--- config.mk ---
export PLATFORM = asap7
export DESIGN_NAME = alu_arbiter_flat
export DESIGN_NICKNAME = d
export VERILOG_FILES = /design/src/rtl/alu_arbiter_if.sv /design/src/rtl/alu_arbiter.sv /design/src/flat_wrapper.sv
export SDC_FILE = /design/constraint.sdc
export NUM_CORES = 1
export LEC_CHECK = 0
export CORE_UTILIZATION = 50
export CORNER = TC
export CTS_CLUSTER_DIAMETER = 15
export CTS_CLUSTER_SIZE = 20
export DETAILED_ROUTE_END_ITERATION = 6
export DONT_BUFFER_PORTS = 1
export PLACE_DENSITY = 0.7
export SETUP_SLACK_MARGIN = 30.0
export SKIP_CTS_REPAIR_TIMING = 1
export SYNTH_ARGS = -nofsm -noshare
export SYNTH_HDL_FRONTEND = slang
export SYNTH_SLANG_ARGS = --single-unit
export TNS_END_PERCENT = 100
--- constraint.sdc ---
# times in ps, capacitances in fF
create_clock -name clk -period 410 [get_ports clk]
set_input_delay 82 -clock clk [delete_from_list [all_inputs] [get_ports clk]]
set_output_delay 82 -clock clk [all_outputs]
set_load 1 [all_outputs]
--- src/rtl/alu_arbiter_if.sv ---
// Bundles the request, shared-ALU and response signals of alu_arbiter.
// The slave modport is the arbiter's view; the master modport is its environment's view.
interface alu_arbiter_if;
    logic        req0_valid;
    logic        req0_ready;
    logic [3:0]  req0_op;
    logic [31:0] req0_a;
    logic [31:0] req0_b;

    logic        req1_valid;
    logic        req1_ready;
    logic [3:0]  req1_op;
    logic [31:0] req1_a;
    logic [31:0] req1_b;

    logic [31:0] alu_in_a;
    logic [31:0] alu_in_b;
    logic [3:0]  alu_select;
    logic [31:0] alu_result;

    logic        rsp_valid;
    logic        rsp_ready;
    logic        rsp_id;
    logic [31:0] rsp_result;
    logic        rsp_err;

    modport slave (
        input  req0_valid, req0_op, req0_a, req0_b,
        output req0_ready,
        input  req1_valid, req1_op, req1_a, req1_b,
        output req1_ready,
        output alu_in_a, alu_in_b, alu_select,
        input  alu_result,
        output rsp_valid, rsp_id, rsp_result, rsp_err,
        input  rsp_ready
    );

    modport master (
        output req0_valid, req0_op, req0_a, req0_b,
        input  req0_ready,
        output req1_valid, req1_op, req1_a, req1_b,
        input  req1_ready,
        input  alu_in_a, alu_in_b, alu_select,
        output alu_result,
        input  rsp_valid, rsp_id, rsp_result, rsp_err,
        output rsp_ready
    );
endinterface

--- src/rtl/alu_arbiter.sv ---
// Round-robin arbiter sharing one combinational ALU between two requesters,
// with a single registered response slot and ready/valid backpressure.
module alu_arbiter #(
    parameter bit FIRST_PRIO = 1'b0
) (
    input logic         clk,
    input logic         rst,
    alu_arbiter_if.slave bus
);

    localparam logic [3:0] OP_ADD  = 4'b0000;
    localparam logic [3:0] OP_SLL  = 4'b0001;
    localparam logic [3:0] OP_SLT  = 4'b0010;
    localparam logic [3:0] OP_SLTU = 4'b0011;
    localparam logic [3:0] OP_XOR  = 4'b0100;
    localparam logic [3:0] OP_SRL  = 4'b0101;
    localparam logic [3:0] OP_OR   = 4'b0110;
    localparam logic [3:0] OP_AND  = 4'b0111;
    localparam logic [3:0] OP_SUB  = 4'b1000;
    localparam logic [3:0] OP_SRA  = 4'b1101;

    localparam logic [0:0] ST_EMPTY = 1'b0;
    localparam logic [0:0] ST_FULL  = 1'b1;

    function automatic logic op_legal(input logic [3:0] op);
        case (op)
            OP_ADD, OP_SUB, OP_SLL, OP_SLT, OP_SLTU,
            OP_XOR, OP_SRL, OP_SRA, OP_OR, OP_AND: op_legal = 1'b1;
            default:                               op_legal = 1'b0;
        endcase
    endfunction

    logic [0:0]  state_q, state_d;
    logic        last_grant_q, last_grant_d;
    logic        rsp_id_q, rsp_id_d;
    logic [31:0] rsp_result_q, rsp_result_d;
    logic        rsp_err_q, rsp_err_d;

    logic        slot_open;
    logic        gnt_vld;
    logic        gnt_idx;
    logic [3:0]  sel_op;
    logic [31:0] sel_a;
    logic [31:0] sel_b;
    logic        sel_legal;

    // The slot is free when empty or when the held response leaves this cycle.
    assign slot_open = !rst && ((state_q == ST_EMPTY) || bus.rsp_ready);

    always_comb begin
        gnt_vld = 1'b0;
        gnt_idx = 1'b0;
        if (slot_open) begin
            if (bus.req0_valid && bus.req1_valid) begin
                gnt_vld = 1'b1;
                gnt_idx = ~last_grant_q;
            end else if (bus.req0_valid) begin
                gnt_vld = 1'b1;
                gnt_idx = 1'b0;
            end else if (bus.req1_valid) begin
                gnt_vld = 1'b1;
                gnt_idx = 1'b1;
            end
        end
    end

    assign bus.req0_ready = gnt_vld && !gnt_idx;
    assign bus.req1_ready = gnt_vld &&  gnt_idx;

    assign sel_op    = gnt_idx ? bus.req1_op : bus.req0_op;
    assign sel_a     = gnt_idx ? bus.req1_a  : bus.req0_a;
    assign sel_b     = gnt_idx ? bus.req1_b  : bus.req0_b;
    assign sel_legal = op_legal(sel_op);

    // Idle and illegal-op cycles present a harmless ADD to the shared ALU.
    assign bus.alu_in_a   = gnt_vld ? sel_a : 32'd0;
    assign bus.alu_in_b   = gnt_vld ? sel_b : 32'd0;
    assign bus.alu_select = (gnt_vld && sel_legal) ? sel_op : OP_ADD;

    always_comb begin
        state_d      = state_q;
        last_grant_d = last_grant_q;
        rsp_id_d     = rsp_id_q;
        rsp_result_d = rsp_result_q;
        rsp_err_d    = rsp_err_q;
        if (gnt_vld) begin
            state_d      = ST_FULL;
            last_grant_d = gnt_idx;
            rsp_id_d     = gnt_idx;
            rsp_result_d = sel_legal ? bus.alu_result : 32'd0;
            rsp_err_d    = !sel_legal;
        end else if ((state_q == ST_FULL) && bus.rsp_ready) begin
            state_d = ST_EMPTY;
        end
    end

    always_ff @(posedge clk) begin
        if (rst) begin
            state_q      <= ST_EMPTY;
            last_grant_q <= ~FIRST_PRIO;
            rsp_id_q     <= 1'b0;
            rsp_result_q <= 32'd0;
            rsp_err_q    <= 1'b0;
        end else begin
            state_q      <= state_d;
            last_grant_q <= last_grant_d;
            rsp_id_q     <= rsp_id_d;
            rsp_result_q <= rsp_result_d;
            rsp_err_q    <= rsp_err_d;
        end
    end

    assign bus.rsp_valid  = (state_q == ST_FULL);
    assign bus.rsp_id     = rsp_id_q;
    assign bus.rsp_result = rsp_result_q;
    assign bus.rsp_err    = rsp_err_q;

endmodule
--- src/flat_wrapper.sv ---
// flat-port wrapper written by rule: the top's interface ports become plain ports
module alu_arbiter_flat 
#(
    parameter bit FIRST_PRIO = 1'b0
)
  (clk, rst, bus_req0_valid, bus_req0_op, bus_req0_a, bus_req0_b, bus_req0_ready, bus_req1_valid, bus_req1_op, bus_req1_a, bus_req1_b, bus_req1_ready, bus_alu_in_a, bus_alu_in_b, bus_alu_select, bus_alu_result, bus_rsp_valid, bus_rsp_id, bus_rsp_result, bus_rsp_err, bus_rsp_ready);
  alu_arbiter_if bus_i ();
  input logic clk;
  input logic rst;
  input wire logic [$bits(bus_i.req0_valid)-1:0] bus_req0_valid;
  input wire logic [$bits(bus_i.req0_op)-1:0] bus_req0_op;
  input wire logic [$bits(bus_i.req0_a)-1:0] bus_req0_a;
  input wire logic [$bits(bus_i.req0_b)-1:0] bus_req0_b;
  output wire logic [$bits(bus_i.req0_ready)-1:0] bus_req0_ready;
  input wire logic [$bits(bus_i.req1_valid)-1:0] bus_req1_valid;
  input wire logic [$bits(bus_i.req1_op)-1:0] bus_req1_op;
  input wire logic [$bits(bus_i.req1_a)-1:0] bus_req1_a;
  input wire logic [$bits(bus_i.req1_b)-1:0] bus_req1_b;
  output wire logic [$bits(bus_i.req1_ready)-1:0] bus_req1_ready;
  output wire logic [$bits(bus_i.alu_in_a)-1:0] bus_alu_in_a;
  output wire logic [$bits(bus_i.alu_in_b)-1:0] bus_alu_in_b;
  output wire logic [$bits(bus_i.alu_select)-1:0] bus_alu_select;
  input wire logic [$bits(bus_i.alu_result)-1:0] bus_alu_result;
  output wire logic [$bits(bus_i.rsp_valid)-1:0] bus_rsp_valid;
  output wire logic [$bits(bus_i.rsp_id)-1:0] bus_rsp_id;
  output wire logic [$bits(bus_i.rsp_result)-1:0] bus_rsp_result;
  output wire logic [$bits(bus_i.rsp_err)-1:0] bus_rsp_err;
  input wire logic [$bits(bus_i.rsp_ready)-1:0] bus_rsp_ready;
  assign bus_i.req0_valid = bus_req0_valid;
  assign bus_i.req0_op = bus_req0_op;
  assign bus_i.req0_a = bus_req0_a;
  assign bus_i.req0_b = bus_req0_b;
  assign bus_req0_ready = bus_i.req0_ready;
  assign bus_i.req1_valid = bus_req1_valid;
  assign bus_i.req1_op = bus_req1_op;
  assign bus_i.req1_a = bus_req1_a;
  assign bus_i.req1_b = bus_req1_b;
  assign bus_req1_ready = bus_i.req1_ready;
  assign bus_alu_in_a = bus_i.alu_in_a;
  assign bus_alu_in_b = bus_i.alu_in_b;
  assign bus_alu_select = bus_i.alu_select;
  assign bus_i.alu_result = bus_alu_result;
  assign bus_rsp_valid = bus_i.rsp_valid;
  assign bus_rsp_id = bus_i.rsp_id;
  assign bus_rsp_result = bus_i.rsp_result;
  assign bus_rsp_err = bus_i.rsp_err;
  assign bus_i.rsp_ready = bus_rsp_ready;
  alu_arbiter #(.FIRST_PRIO(FIRST_PRIO)) u_core (.clk(clk), .rst(rst), .bus(bus_i));
endmodule
### Word level (Yosys, flattened, before mapping)

Memories as Yosys holds them, arrays and structs flattened.
Index checks and enable logic that the tools add are counted.
W data, S select, Z words.

| word-level totals | value |
|---|---|
| register bits after elaboration | 36 |
| latch bits | 0 |
| memory bits (writable) | 0 |
| bits in read-only memories | 16 |
| input bits | 173 |
| memories | 1 |

| operators by class | value |
|---|---|
| add/sub/neg operators | 0 |
| multipliers | 0 |
| divide/modulo/power cells | 0 |
| $lt $le $gt $ge | 0 |
| eq/ne operators | 0 |
| shift-type cells | 0 |
| mux-type cells | 16 |
| bitwise logic cells | 2 |
| reductions and logical operators | 11 |

Memories:

| name | depth | bits a word | read ports | clocked after Yosys merged registers in | write ports | RTL line | RTL |
|---|---|---|---|---|---|---|---|
| (name not given) | 16 | 1 | 1 | 0 | 0 | alu_arbiter.sv:26 | `case (op)` |

Operator list:

| operator | number |
|---|---|
| $mux W32 | 5 |
| $mux W1 | 9 |
| $mux W4 | 2 |
| $logic_and A1 B1 Y1 | 6 |
| $logic_not A1 Y1 | 3 |
| $not A1 Y1 | 2 |
| $reduce_bool A2 Y1 | 1 |
| $logic_or A1 B1 Y1 | 1 |

### Depth between registers and ports, before layout

Gate-level depths: netlist (run 1).
An unclocked memory read counts as a cell.

| logic depth | value |
|---|---|
| depth in word-level cells | 8 |
| gate-level depth with buffers | 8 |

### Worst setup path after synthesis (run 1)

Ideal clock, no wire load.

| timing | value |
|---|---|
| kind | input port to output port |
| start point | input port rst |
| end point | output port bus_alu_select[0] |
| arrival | 246.5 ps |
| path slack | 81.5 ps |
| cell stages on the path | 7 |
| buffers on the path | 4 |
| cells stage by stage | BUFx6f > INVx2 > OA211x2 > BUFx6f > BUFx12f > BUFx6f > OA211x2 |

| between the ends | value |
|---|---|
| word-level cells in the longest chain between the ends | 7 |

Ends and longest elaborated chain:

| item | RTL line | RTL |
|---|---|---|
| start, declared | flat_wrapper.sv:9 | `input logic rst;` |
| $logic_not A1 Y1 (*) | alu_arbiter.sv:48 | `assign slot_open = !rst && ((state_q == ST_EMPTY) \|\| bus.rsp_ready);` |
| $logic_and A1 B1 Y1 (*) | alu_arbiter.sv:48 |  |
| $mux W1 | alu_arbiter.sv:53 | `if (slot_open) begin` |
| $mux W4 | alu_arbiter.sv:70 | `assign sel_op = gnt_idx ? bus.req1_op : bus.req0_op;` |
| $mem_v2 Z16 W1 | -- |  |
| $logic_and A1 B1 Y1 | alu_arbiter.sv:78 | `assign bus.alu_select = (gnt_vld && sel_legal) ? sel_op : OP_ADD;` |
| $mux W4 (*) | alu_arbiter.sv:78 |  |
| end, declared | flat_wrapper.sv:22 | `output wire logic [$bits(bus_i.alu_select)-1:0] bus_alu_select;` |

Every way passes the cells marked *; elsewhere a longest branch is shown, timed or not.

### Worst setup path after layout (run 1)

| timing | value |
|---|---|
| start point | register u_core.last_grant_q |
| end point | output port bus_alu_in_b[15] |

| between the ends | value |
|---|---|
| word-level cells in the longest chain between the ends | 5 |

Ends and longest elaborated chain:

| item | RTL line | RTL |
|---|---|---|
| start, declared | alu_arbiter.sv:34 | `logic last_grant_q, last_grant_d;` |
| start signal, assigned | alu_arbiter.sv:100 | `last_grant_q <= ~FIRST_PRIO;` |
| start signal, assigned | alu_arbiter.sv:106 | `last_grant_q <= last_grant_d;` |
| $not A1 Y1 | alu_arbiter.sv:56 | `gnt_idx = ~last_grant_q;` |
| $mux W1 | alu_arbiter.sv:54 | `if (bus.req0_valid && bus.req1_valid) begin` |
| $mux W1 | alu_arbiter.sv:53 |  |
| $mux W32 | alu_arbiter.sv:72 | `assign sel_b = gnt_idx ? bus.req1_b : bus.req0_b;` |
| $mux W32 | alu_arbiter.sv:77 | `assign bus.alu_in_b = gnt_vld ? sel_b : 32'd0;` |
| end, declared | flat_wrapper.sv:21 | `output wire logic [$bits(bus_i.alu_in_b)-1:0] bus_alu_in_b;` |

No other way between the ends.

==> results of run 1 <==
==> report_power, final <==
group / switching (mW) / total [mW] / internal, mW / leakage [nW]
clock network: 0.0363 / 0.0550 / 0.0187 / 0.605
logic: 0.0429 / 0.0748 / 0.0319 / 25.3
registers: 0.00366 / 0.116 / 0.113 / 8.01
==> routing by layer <==
metal / wire length [microns] / vias up
M3: 499 / 390
M6: 4 / 0
M5: 235 / 2
M1: - / 1268
M2: 332 / 1730
M4: 317 / 162
M7: 0 / -
==> state kept, by name, indices dropped and copies added, names as in the netlist <==
| signal | cells |
|---|---|
| u_core.last_grant_q | 1 |
| u_core.bus.rsp_err | 1 |
| u_core.bus.rsp_id | 1 |
| u_core.bus.rsp_result | 32 |
| u_core.bus.rsp_valid | 1 |
==> cell type report <==
type / count / area, sq um / share of cell area, %
clock buffer: 7 / 0.510 / 1.22
clock inverter: 1 / 0.102 / 0.245
inverter: 40 / 1.78 / 4.27
multi-input combinational: 230 / 25.4 / 61.0
sequential: 36 / 10.5 / 25.2
tap: 66 / 1.92 / 4.62
timing repair buffer: 12 / 1.46 / 3.50
==> cell usage in the layout, fill, tap and decap left out, types with 4 or more instances in the layout <==
master    count
AND3x1        5
AO21x1       36
AO32x1       66
AOI21x1      33
BUFx2         7
BUFx3         8
DFFHQNx1     36
INVx1        38
NAND2x1      34
OA211x2       4
OA21x2        5
OA22x2       32
==> worst min-delay path by stage <==
stage	slack, ps	endpoint	start	cells after the start
6_report	13	u_core.bus.rsp_result[10]	rst	1
5_1_grt	13	u_core.bus.rsp_result[3]	rst	1
4_1_cts	16	u_core.bus.rsp_result[10]	rst	1
3_5_place_dp	67	u_core.bus.rsp_result[13]	u_core.bus.rsp_result[13]	2
3_3_place_gp	67	u_core.bus.rsp_result[13]	u_core.bus.rsp_result[13]	2
2_1_floorplan	66	u_core.bus.rsp_result[0]	u_core.bus.rsp_result[0]	2
==> logic make-up after synthesis <==
kind of cell / share of synthesized area (%)
and+or+nand+nor: 11.0
DFF: 24.9
buffers and inverters: 14.8
AOI/OAI and AO/OA: 48.5
xor gates and xnor gates: 0.761
==> out/results.tsv, run 1 <==
metric	value	unit
synth_top_cells_by_area	DFFHQNx1, AO32x1, OA22x2, AOI21x1, AO21x1	
start_util	51.9	%
path_buf_inv	2	
setup-tns-final	0	ps
cp_common_cell	BUFx3	
synth_largest_area_cell	DFFHQNx1	
vias	3552	
grt-ovfl-total	0	
grt-busiest-layer	M3	
drive_gt1_share	22.4	%
reg2regPathDepth	6	
worstMarginPinSlew	128	ps
hold_class	input pin to register	
fillers	386	
synthFlopType	DFFHQNx1	
rows	33	
placed_area	40.5	sq um
htreeDepth	2	
peakVddDrop	1610	uV
cts_buffer_depth	2	
final_util	51.3	%
fin_cells	392	
port_buffers	0	
postRouteAntennaNets	0	
syn_area	42.2	sq um
final_area	41.7	sq um
rsz0062_at_grt	no	
grt_pass1_wl	1920	microns
power.total	0.246	mW
cpMaxStageDelayCell	DFFHQNx1	
power_density	5900	nW/um^2
period_share	90.7	%
gp_congestion	0.570	
status	completed	
post-synth-top-count-cell	AO32x1	
timing.hold.ws	13.2	ps
cp.required	328	ps
r2r_slack	96	ps
power.leakage	34.0	nW
drc	0	
die_w	11.2	microns
hold_violations	0	
grt_pass1_vias	3454	
fin_skew	6.55	ps
drt-initial-drc-count	124	
core_area	81.3	sq um
cp-endpoint	bus_alu_in_b[15]	
worst_slack	38.1	ps
netlist.area_leader.share	24.9	%
netlist_instances	349	
die_h	11.2	microns
critPathTopFamily	buffers and inverters	
r2r-end	u_core.bus.rsp_result[9]	
cts_made_buffers	5	
drv_slew	0	
wl_per_cell	3.54	microns
grt.m2_usage	18.7	%
drv_cap	0	
cts_tree	done	
grt_usage	12.6	%
fp.dieArea	125	sq um
arrival	290	ps
dp.final_hpwl	1130	microns
path_max_fanout	65	
clk_latency	54	ps
reg2reg_from	u_core.bus.rsp_valid	
drtPass1Iterations	4	
grt_start_max_net_pins	67	
syn_nets	522	
dp_slack	68.9	ps
dp_cells	379	
endpoint_kind	output pin	
finalSetupViolCount	0	
slew_headroom	60.0	%
clockRootBuffer	BUFx2	
clock.fmax	2690	MHz
antenna_cells	0	
grt_util_m4	13.4	%
synth-seq-cells	36	
crit_chain	BUFx3, OAI21x1, BUFx3, AO32x1	
yosysUniqueCellTypes	24	
cp-startpoint	u_core.last_grant_q	
seq_area_frac_synth	24.9	%
yosysWarnings	1	
yosys-top-cells-count	AO32x1, INVx1, AO21x1, DFFHQNx1, NAND2x1	
nets	498	
crit_type	register to output pin	
path_depth	4	
max_stage_delay	65	ps
syn_to_final_growth	-1.11	%
cp-start-kind	register	
clkTransAtPathRegs	37	ps
final.min_clock_period	372	ps
routed_wl	1390	microns
grt_use_m3	19.5	%
ioPinCount	278	
syn_area_per_cell	0.121	sq um
cts.sinks	36	
via_per_inst	9.06	
async_flop_share	0	%
Power figures use the tool's default switching activity.
==> inputs of run 2 (changes only) <==
--- a/config.mk
+++ b/config.mk
@@ -5,8 +5,10 @@
 export SDC_FILE = /design/constraint.sdc
 export NUM_CORES = 1
 export LEC_CHECK = 0
+export CAP_MARGIN = 5
 export CORE_UTILIZATION = 50
 export CORNER = TC
+export CTS_BUF_LIST = BUFx4_ASAP7_75t_R
 export CTS_CLUSTER_DIAMETER = 15
 export CTS_CLUSTER_SIZE = 20
 export DETAILED_ROUTE_END_ITERATION = 6
==> run 2 against run 1 <==
Critical path type unchanged. First-iteration DRC count increased by 9.7%. Register-to-register slack improved by 5 ps. Largest cell class unchanged. Global-route usage decreased by 0.25 points. Non-clock buffer count unchanged. Clock power increased by 26%. Design area increased by 0.49%. Critical endpoint unchanged. Clock-buffer cell count unchanged. Routed wire length decreased by 0.50%. Cell count unchanged. Sequential power about the same.
==> out/results.tsv, run 2 (synthesis gave the netlist of run 1 again) <==
metric	value	unit	change
postRouteAntennaNets	0		unchanged
status	completed		unchanged
wl_per_cell	3.52	microns	was 3.54 microns
drt-initial-drc-count	136		was 124
cts.sinks	36		unchanged
slew_headroom	59.9	%	was 60.0%
clk_latency	56	ps	was 54 ps
final_area	41.9	sq um	was 41.7 sq um
routed_wl	1380	microns	was 1390 microns
final_util	51.5	%	was 51.3%
placed_area	40.7	sq um	was 40.5 sq um
finalSetupViolCount	0		unchanged
grt_pass1_vias	3358		was 3454
path_max_fanout	55		was 65
fp.dieArea	125	sq um	unchanged
clock.fmax	2680	MHz	was 2690 MHz
final_cell_mix	AO32x1, INVx1, AO21x1, DFFHQNx1, NAND2x1		unchanged
setup-tns-final	0	ps	unchanged
clkTransAtPathRegs	24	ps	was 37 ps
grt_pass1_wl	1890	microns	was 1920 microns
critPathTopFamily	compound AO/OA/AOI/OAI gates		was buffers and inverters
grt_usage	12.4	%	was 12.6%
endpoint_kind	output pin		unchanged
grt-ovfl-total	0		unchanged
largest_reg_flops	32		unchanged
start_util	51.9	%	unchanged
htreeDepth	2		unchanged
cp-start-kind	register		unchanged
rows	33		unchanged
max_stage_delay	67	ps	was 65 ps
power_density	6220	nW/um^2	was 5900 nW/um^2
drive_gt1_share	22.4	%	unchanged
vias	3588		was 3552
final_common_cell	AO32x1		unchanged
power.total	0.260	mW	was 0.246 mW
via_per_inst	9.15		was 9.06
cts_made_buffers	5		unchanged
hold_class	input pin to register		unchanged
cts_buffer_depth	2		unchanged
cpMaxStageDelayCell	DFFHQNx1		unchanged
syn_to_final_growth	-0.622	%	was -1.11%
drv_slew	0		unchanged
arrival	291	ps	was 290 ps
final.min_clock_period	373	ps	was 372 ps
ioPinCount	278		unchanged
rsz0062_at_grt	no		unchanged
worstMarginPinSlew	128	ps	about the same
nets	498		unchanged
peakVddDrop	1620	uV	was 1610 uV
crit_type	register to output pin		unchanged
core_area	81.3	sq um	unchanged
timing.hold.ws	15.9	ps	was 13.2 ps
clockRootBuffer	BUFx4		was BUFx2
drc	0		unchanged
die_w	11.2	microns	unchanged
antenna_cells	0		unchanged
port_buffers	0		unchanged
power.leakage	34.3	nW	was 34.0 nW
crit_chain	OA211x2, BUFx10, AO32x1		was BUFx3, OAI21x1, BUFx3, AO32x1
cts_tree	done		unchanged
r2r_slack	101	ps	was 96 ps
fin_skew	4.59	ps	was 6.55 ps
period_share	90.9	%	was 90.7%
drtPass1Iterations	4		unchanged
gp_congestion	0.570		unchanged
dp.final_hpwl	1130	microns	about the same
grt_start_max_net_pins	67		unchanged
hold_violations	0		unchanged
path_buf_inv	1		was 2
cp.required	328	ps	about the same
drv_cap	0		unchanged
die_h	11.2	microns	unchanged
[run 2: cell count changes in the layout (fill, tap and decap cells not counted)]
| cell | delta |
|---|---|
| BUFx2 | -7 |
| BUFx4 | +7 |
[run 2: path summary, 6_finish.rpt]
kind / from / endpoint / cells past startpoint
setup / recovery: u_core.bus.rsp_valid / bus_alu_in_b[15] / 3
hold / removal: rst / u_core.bus.rsp_result[31] / 1
setup reg to reg: u_core.bus.rsp_valid / u_core.bus.rsp_result[14] / 6
hold reg to reg: u_core.bus.rsp_result[17] / u_core.bus.rsp_result[17] / 2
[run 2: cell type report]
class                           instances  area [sq um]
Fill cell                             402          39.4
Inverter                               40          1.78
Timing Repair Buffer                   12          1.46
Multi-Input combinational cell        230          25.4
Clock buffer                            7         0.714
Clock inverter                          1         0.102
Tap cell                               66          1.92
Sequential cell                        36          10.5
[run 2: per-layer routing]
metal	track usage [%]	vias up	wire (microns)
M7	0	-	0
M6	0.725	4	8
M5	12.2	2	238
M4	13.2	161	324
M3	19.6	440	500
M2	17.6	1713	310
M1	-	1268	-
[run 2: stage by stage]
stage               std cells  worst slack (ps)
CTS                       388              34.7
finish                    392              37.4
detailed placement        380              69.0
global route              392              31.3
floorplan                 349              81.5
global placement          379              70.8
[run 2: power by group]
part / internal (mW) / switching [mW]
combinational: 0.0319 / 0.0427
sequential: 0.113 / 0.00379
clock: 0.0322 / 0.0370
==> inputs of run 3 (changes only) <==
--- a/config.mk
+++ b/config.mk
@@ -14,6 +14,7 @@
 export DETAILED_ROUTE_END_ITERATION = 6
 export DONT_BUFFER_PORTS = 1
 export PLACE_DENSITY = 0.7
+export REMOVE_ABC_BUFFERS = 1
 export SETUP_SLACK_MARGIN = 30.0
 export SKIP_CTS_REPAIR_TIMING = 1
 export SYNTH_ARGS = -nofsm -noshare
==> run 3 against run 2 <==
Largest cell class unchanged. Sequential cell count unchanged. Cell count unchanged. Critical path depth up 3. Sequential share of layout area up 0.079 points. Maximum frequency up 0.62%. Total power down 4.3%. Sequential power about the same. First-iteration DRC count down 18%. Via count down 0.61%.
==> out/results.tsv, run 3 (synthesis gave the netlist of run 1 again) <==
metric	value	unit	change
status	completed		unchanged
wl_m4	320	microns	was 324 microns
clk_latency	54	ps	was 56 ps
grt_pass1_vias	3450		was 3358
final.min_clock_period	370	ps	was 373 ps
hold_class	input pin to register		unchanged
cp-start-kind	register		unchanged
clock.fmax	2700	MHz	was 2680 MHz
drv_cap	0		unchanged
fin_cells	392		unchanged
power.leakage	34.2	nW	was 34.3 nW
vias	3566		was 3588
gp_congestion	0.610		was 0.570
rows	33		unchanged
die_h	11.2	microns	unchanged
cts_made_buffers	5		unchanged
rsz0062_at_grt	no		unchanged
cts_buffer_depth	2		unchanged
setup-tns-final	0	ps	unchanged
arrival	288	ps	was 291 ps
die_w	11.2	microns	unchanged
finalSetupViolCount	0		unchanged
power_density	5970	nW/um^2	was 6220 nW/um^2
drtPass1Iterations	4		unchanged
power.total	0.249	mW	was 0.260 mW
routed_wl	1380	microns	about the same
cts.sinks	36		unchanged
endpoint_kind	output pin		unchanged
clkTransAtPathRegs	22	ps	was 24 ps
final_util	51.4	%	was 51.5%
final_area	41.8	sq um	was 41.9 sq um
worstMarginPinSlew	115	ps	was 128 ps
wl_m2	328	microns	was 310 microns
grt-ovfl-total	0		unchanged
m3WireLength	519	microns	was 500 microns
cp.required	328	ps	about the same
antenna_cells	0		unchanged
syn_to_final_growth	-0.933	%	was -0.622%
dp.final_hpwl	1110	microns	was 1130 microns
fin_skew	2.09	ps	was 4.59 ps
placed_area	40.7	sq um	about the same
worst_slack	39.7	ps	was 37.4 ps
wl_per_cell	3.53	microns	was 3.52 microns
hold_violations	0		unchanged
htreeDepth	2		unchanged
drive_gt1_share	22.4	%	unchanged
final_cell_mix	AO32x1, INVx1, AO21x1, DFFHQNx1, NAND2x1		unchanged
port_buffers	0		unchanged
start_util	51.9	%	unchanged
crit_type	register to output pin		unchanged
postRouteAntennaNets	0		unchanged
drt-initial-drc-count	112		was 136
path_max_fanout	55		unchanged
ioPinCount	278		unchanged
largest_reg_flops	32		unchanged
nets	499		was 498
dp_slack	64.2	ps	was 69.0 ps
period_share	90.3	%	was 90.9%
final_common_cell	AO32x1		unchanged
via_per_inst	9.10		was 9.15
fp.dieArea	125	sq um	unchanged
dp_cells	381		was 380
slew_headroom	64.2	%	was 59.9%
drv_slew	0		unchanged
clockRootBuffer	BUFx4		unchanged
timing.hold.ws	16.9	ps	was 15.9 ps
cts_tree	done		unchanged
grt_pass1_wl	1890	microns	about the same
drc	0		unchanged
peakVddDrop	1630	uV	was 1620 uV
grt_usage	12.2	%	was 12.4%
core_area	81.3	sq um	unchanged
grt_start_max_net_pins	66		was 67
## run 3: cell types whose count changed in the layout (fill, tap and decap cells not counted)
cell and delta:
BUFx10 -3, BUFx12f +1, BUFx3 +1, BUFx4 -2
BUFx6f +2, INVx2 +1, INVx4 +1, INVx5 -1
## run 3: layer usage
layer,up-vias,global-route usage [%],part of all wire [%]
M1,1269,-,-
M2,1697,18.9,24
M3,429,20.5,38
M4,163,12.2,23
M5,4,9.61,15
M6,4,0.518,0.36
M7,-,0,0
## run 3: final cells by class
cell class	count	area (sq um)
flip-flops and latches	36	10.5
repair buffers	13	1.49
clock buffers	5	0.510
fillers	413	39.5
inverters	40	1.81
well taps	66	1.92
clock inverters	2	0.117
multi-input cells	230	25.4
## run 3: where the power goes
part	internal, mW	total, mW	leakage, nW	switching (mW)
Sequential	0.113	0.117	8.01	0.00382
Combinational	0.0316	0.0750	25.5	0.0433
Clock	0.0234	0.0575	0.699	0.0341
Total	0.168	0.249	34.2	0.0813
## run 3: critical path: stages, from the launching register on
cell and delay (ps):
DFFHQNx1 66, NOR2x2 21, NOR2x2 21, NAND2x2 25
INVx4 18, BUFx12f 28, AO32x1 44
## run 3: final timing paths
kind              slack [ps]                        end  cells past startpoint                       from
setup / recovery          40            bus_alu_in_b[9]                      6       u_core.bus.rsp_valid
hold reg to reg           68  u_core.bus.rsp_result[25]                      2  u_core.bus.rsp_result[25]
setup reg to reg         133  u_core.bus.rsp_result[11]                      7       u_core.bus.rsp_valid
hold / removal            17  u_core.bus.rsp_result[25]                      1                        rst
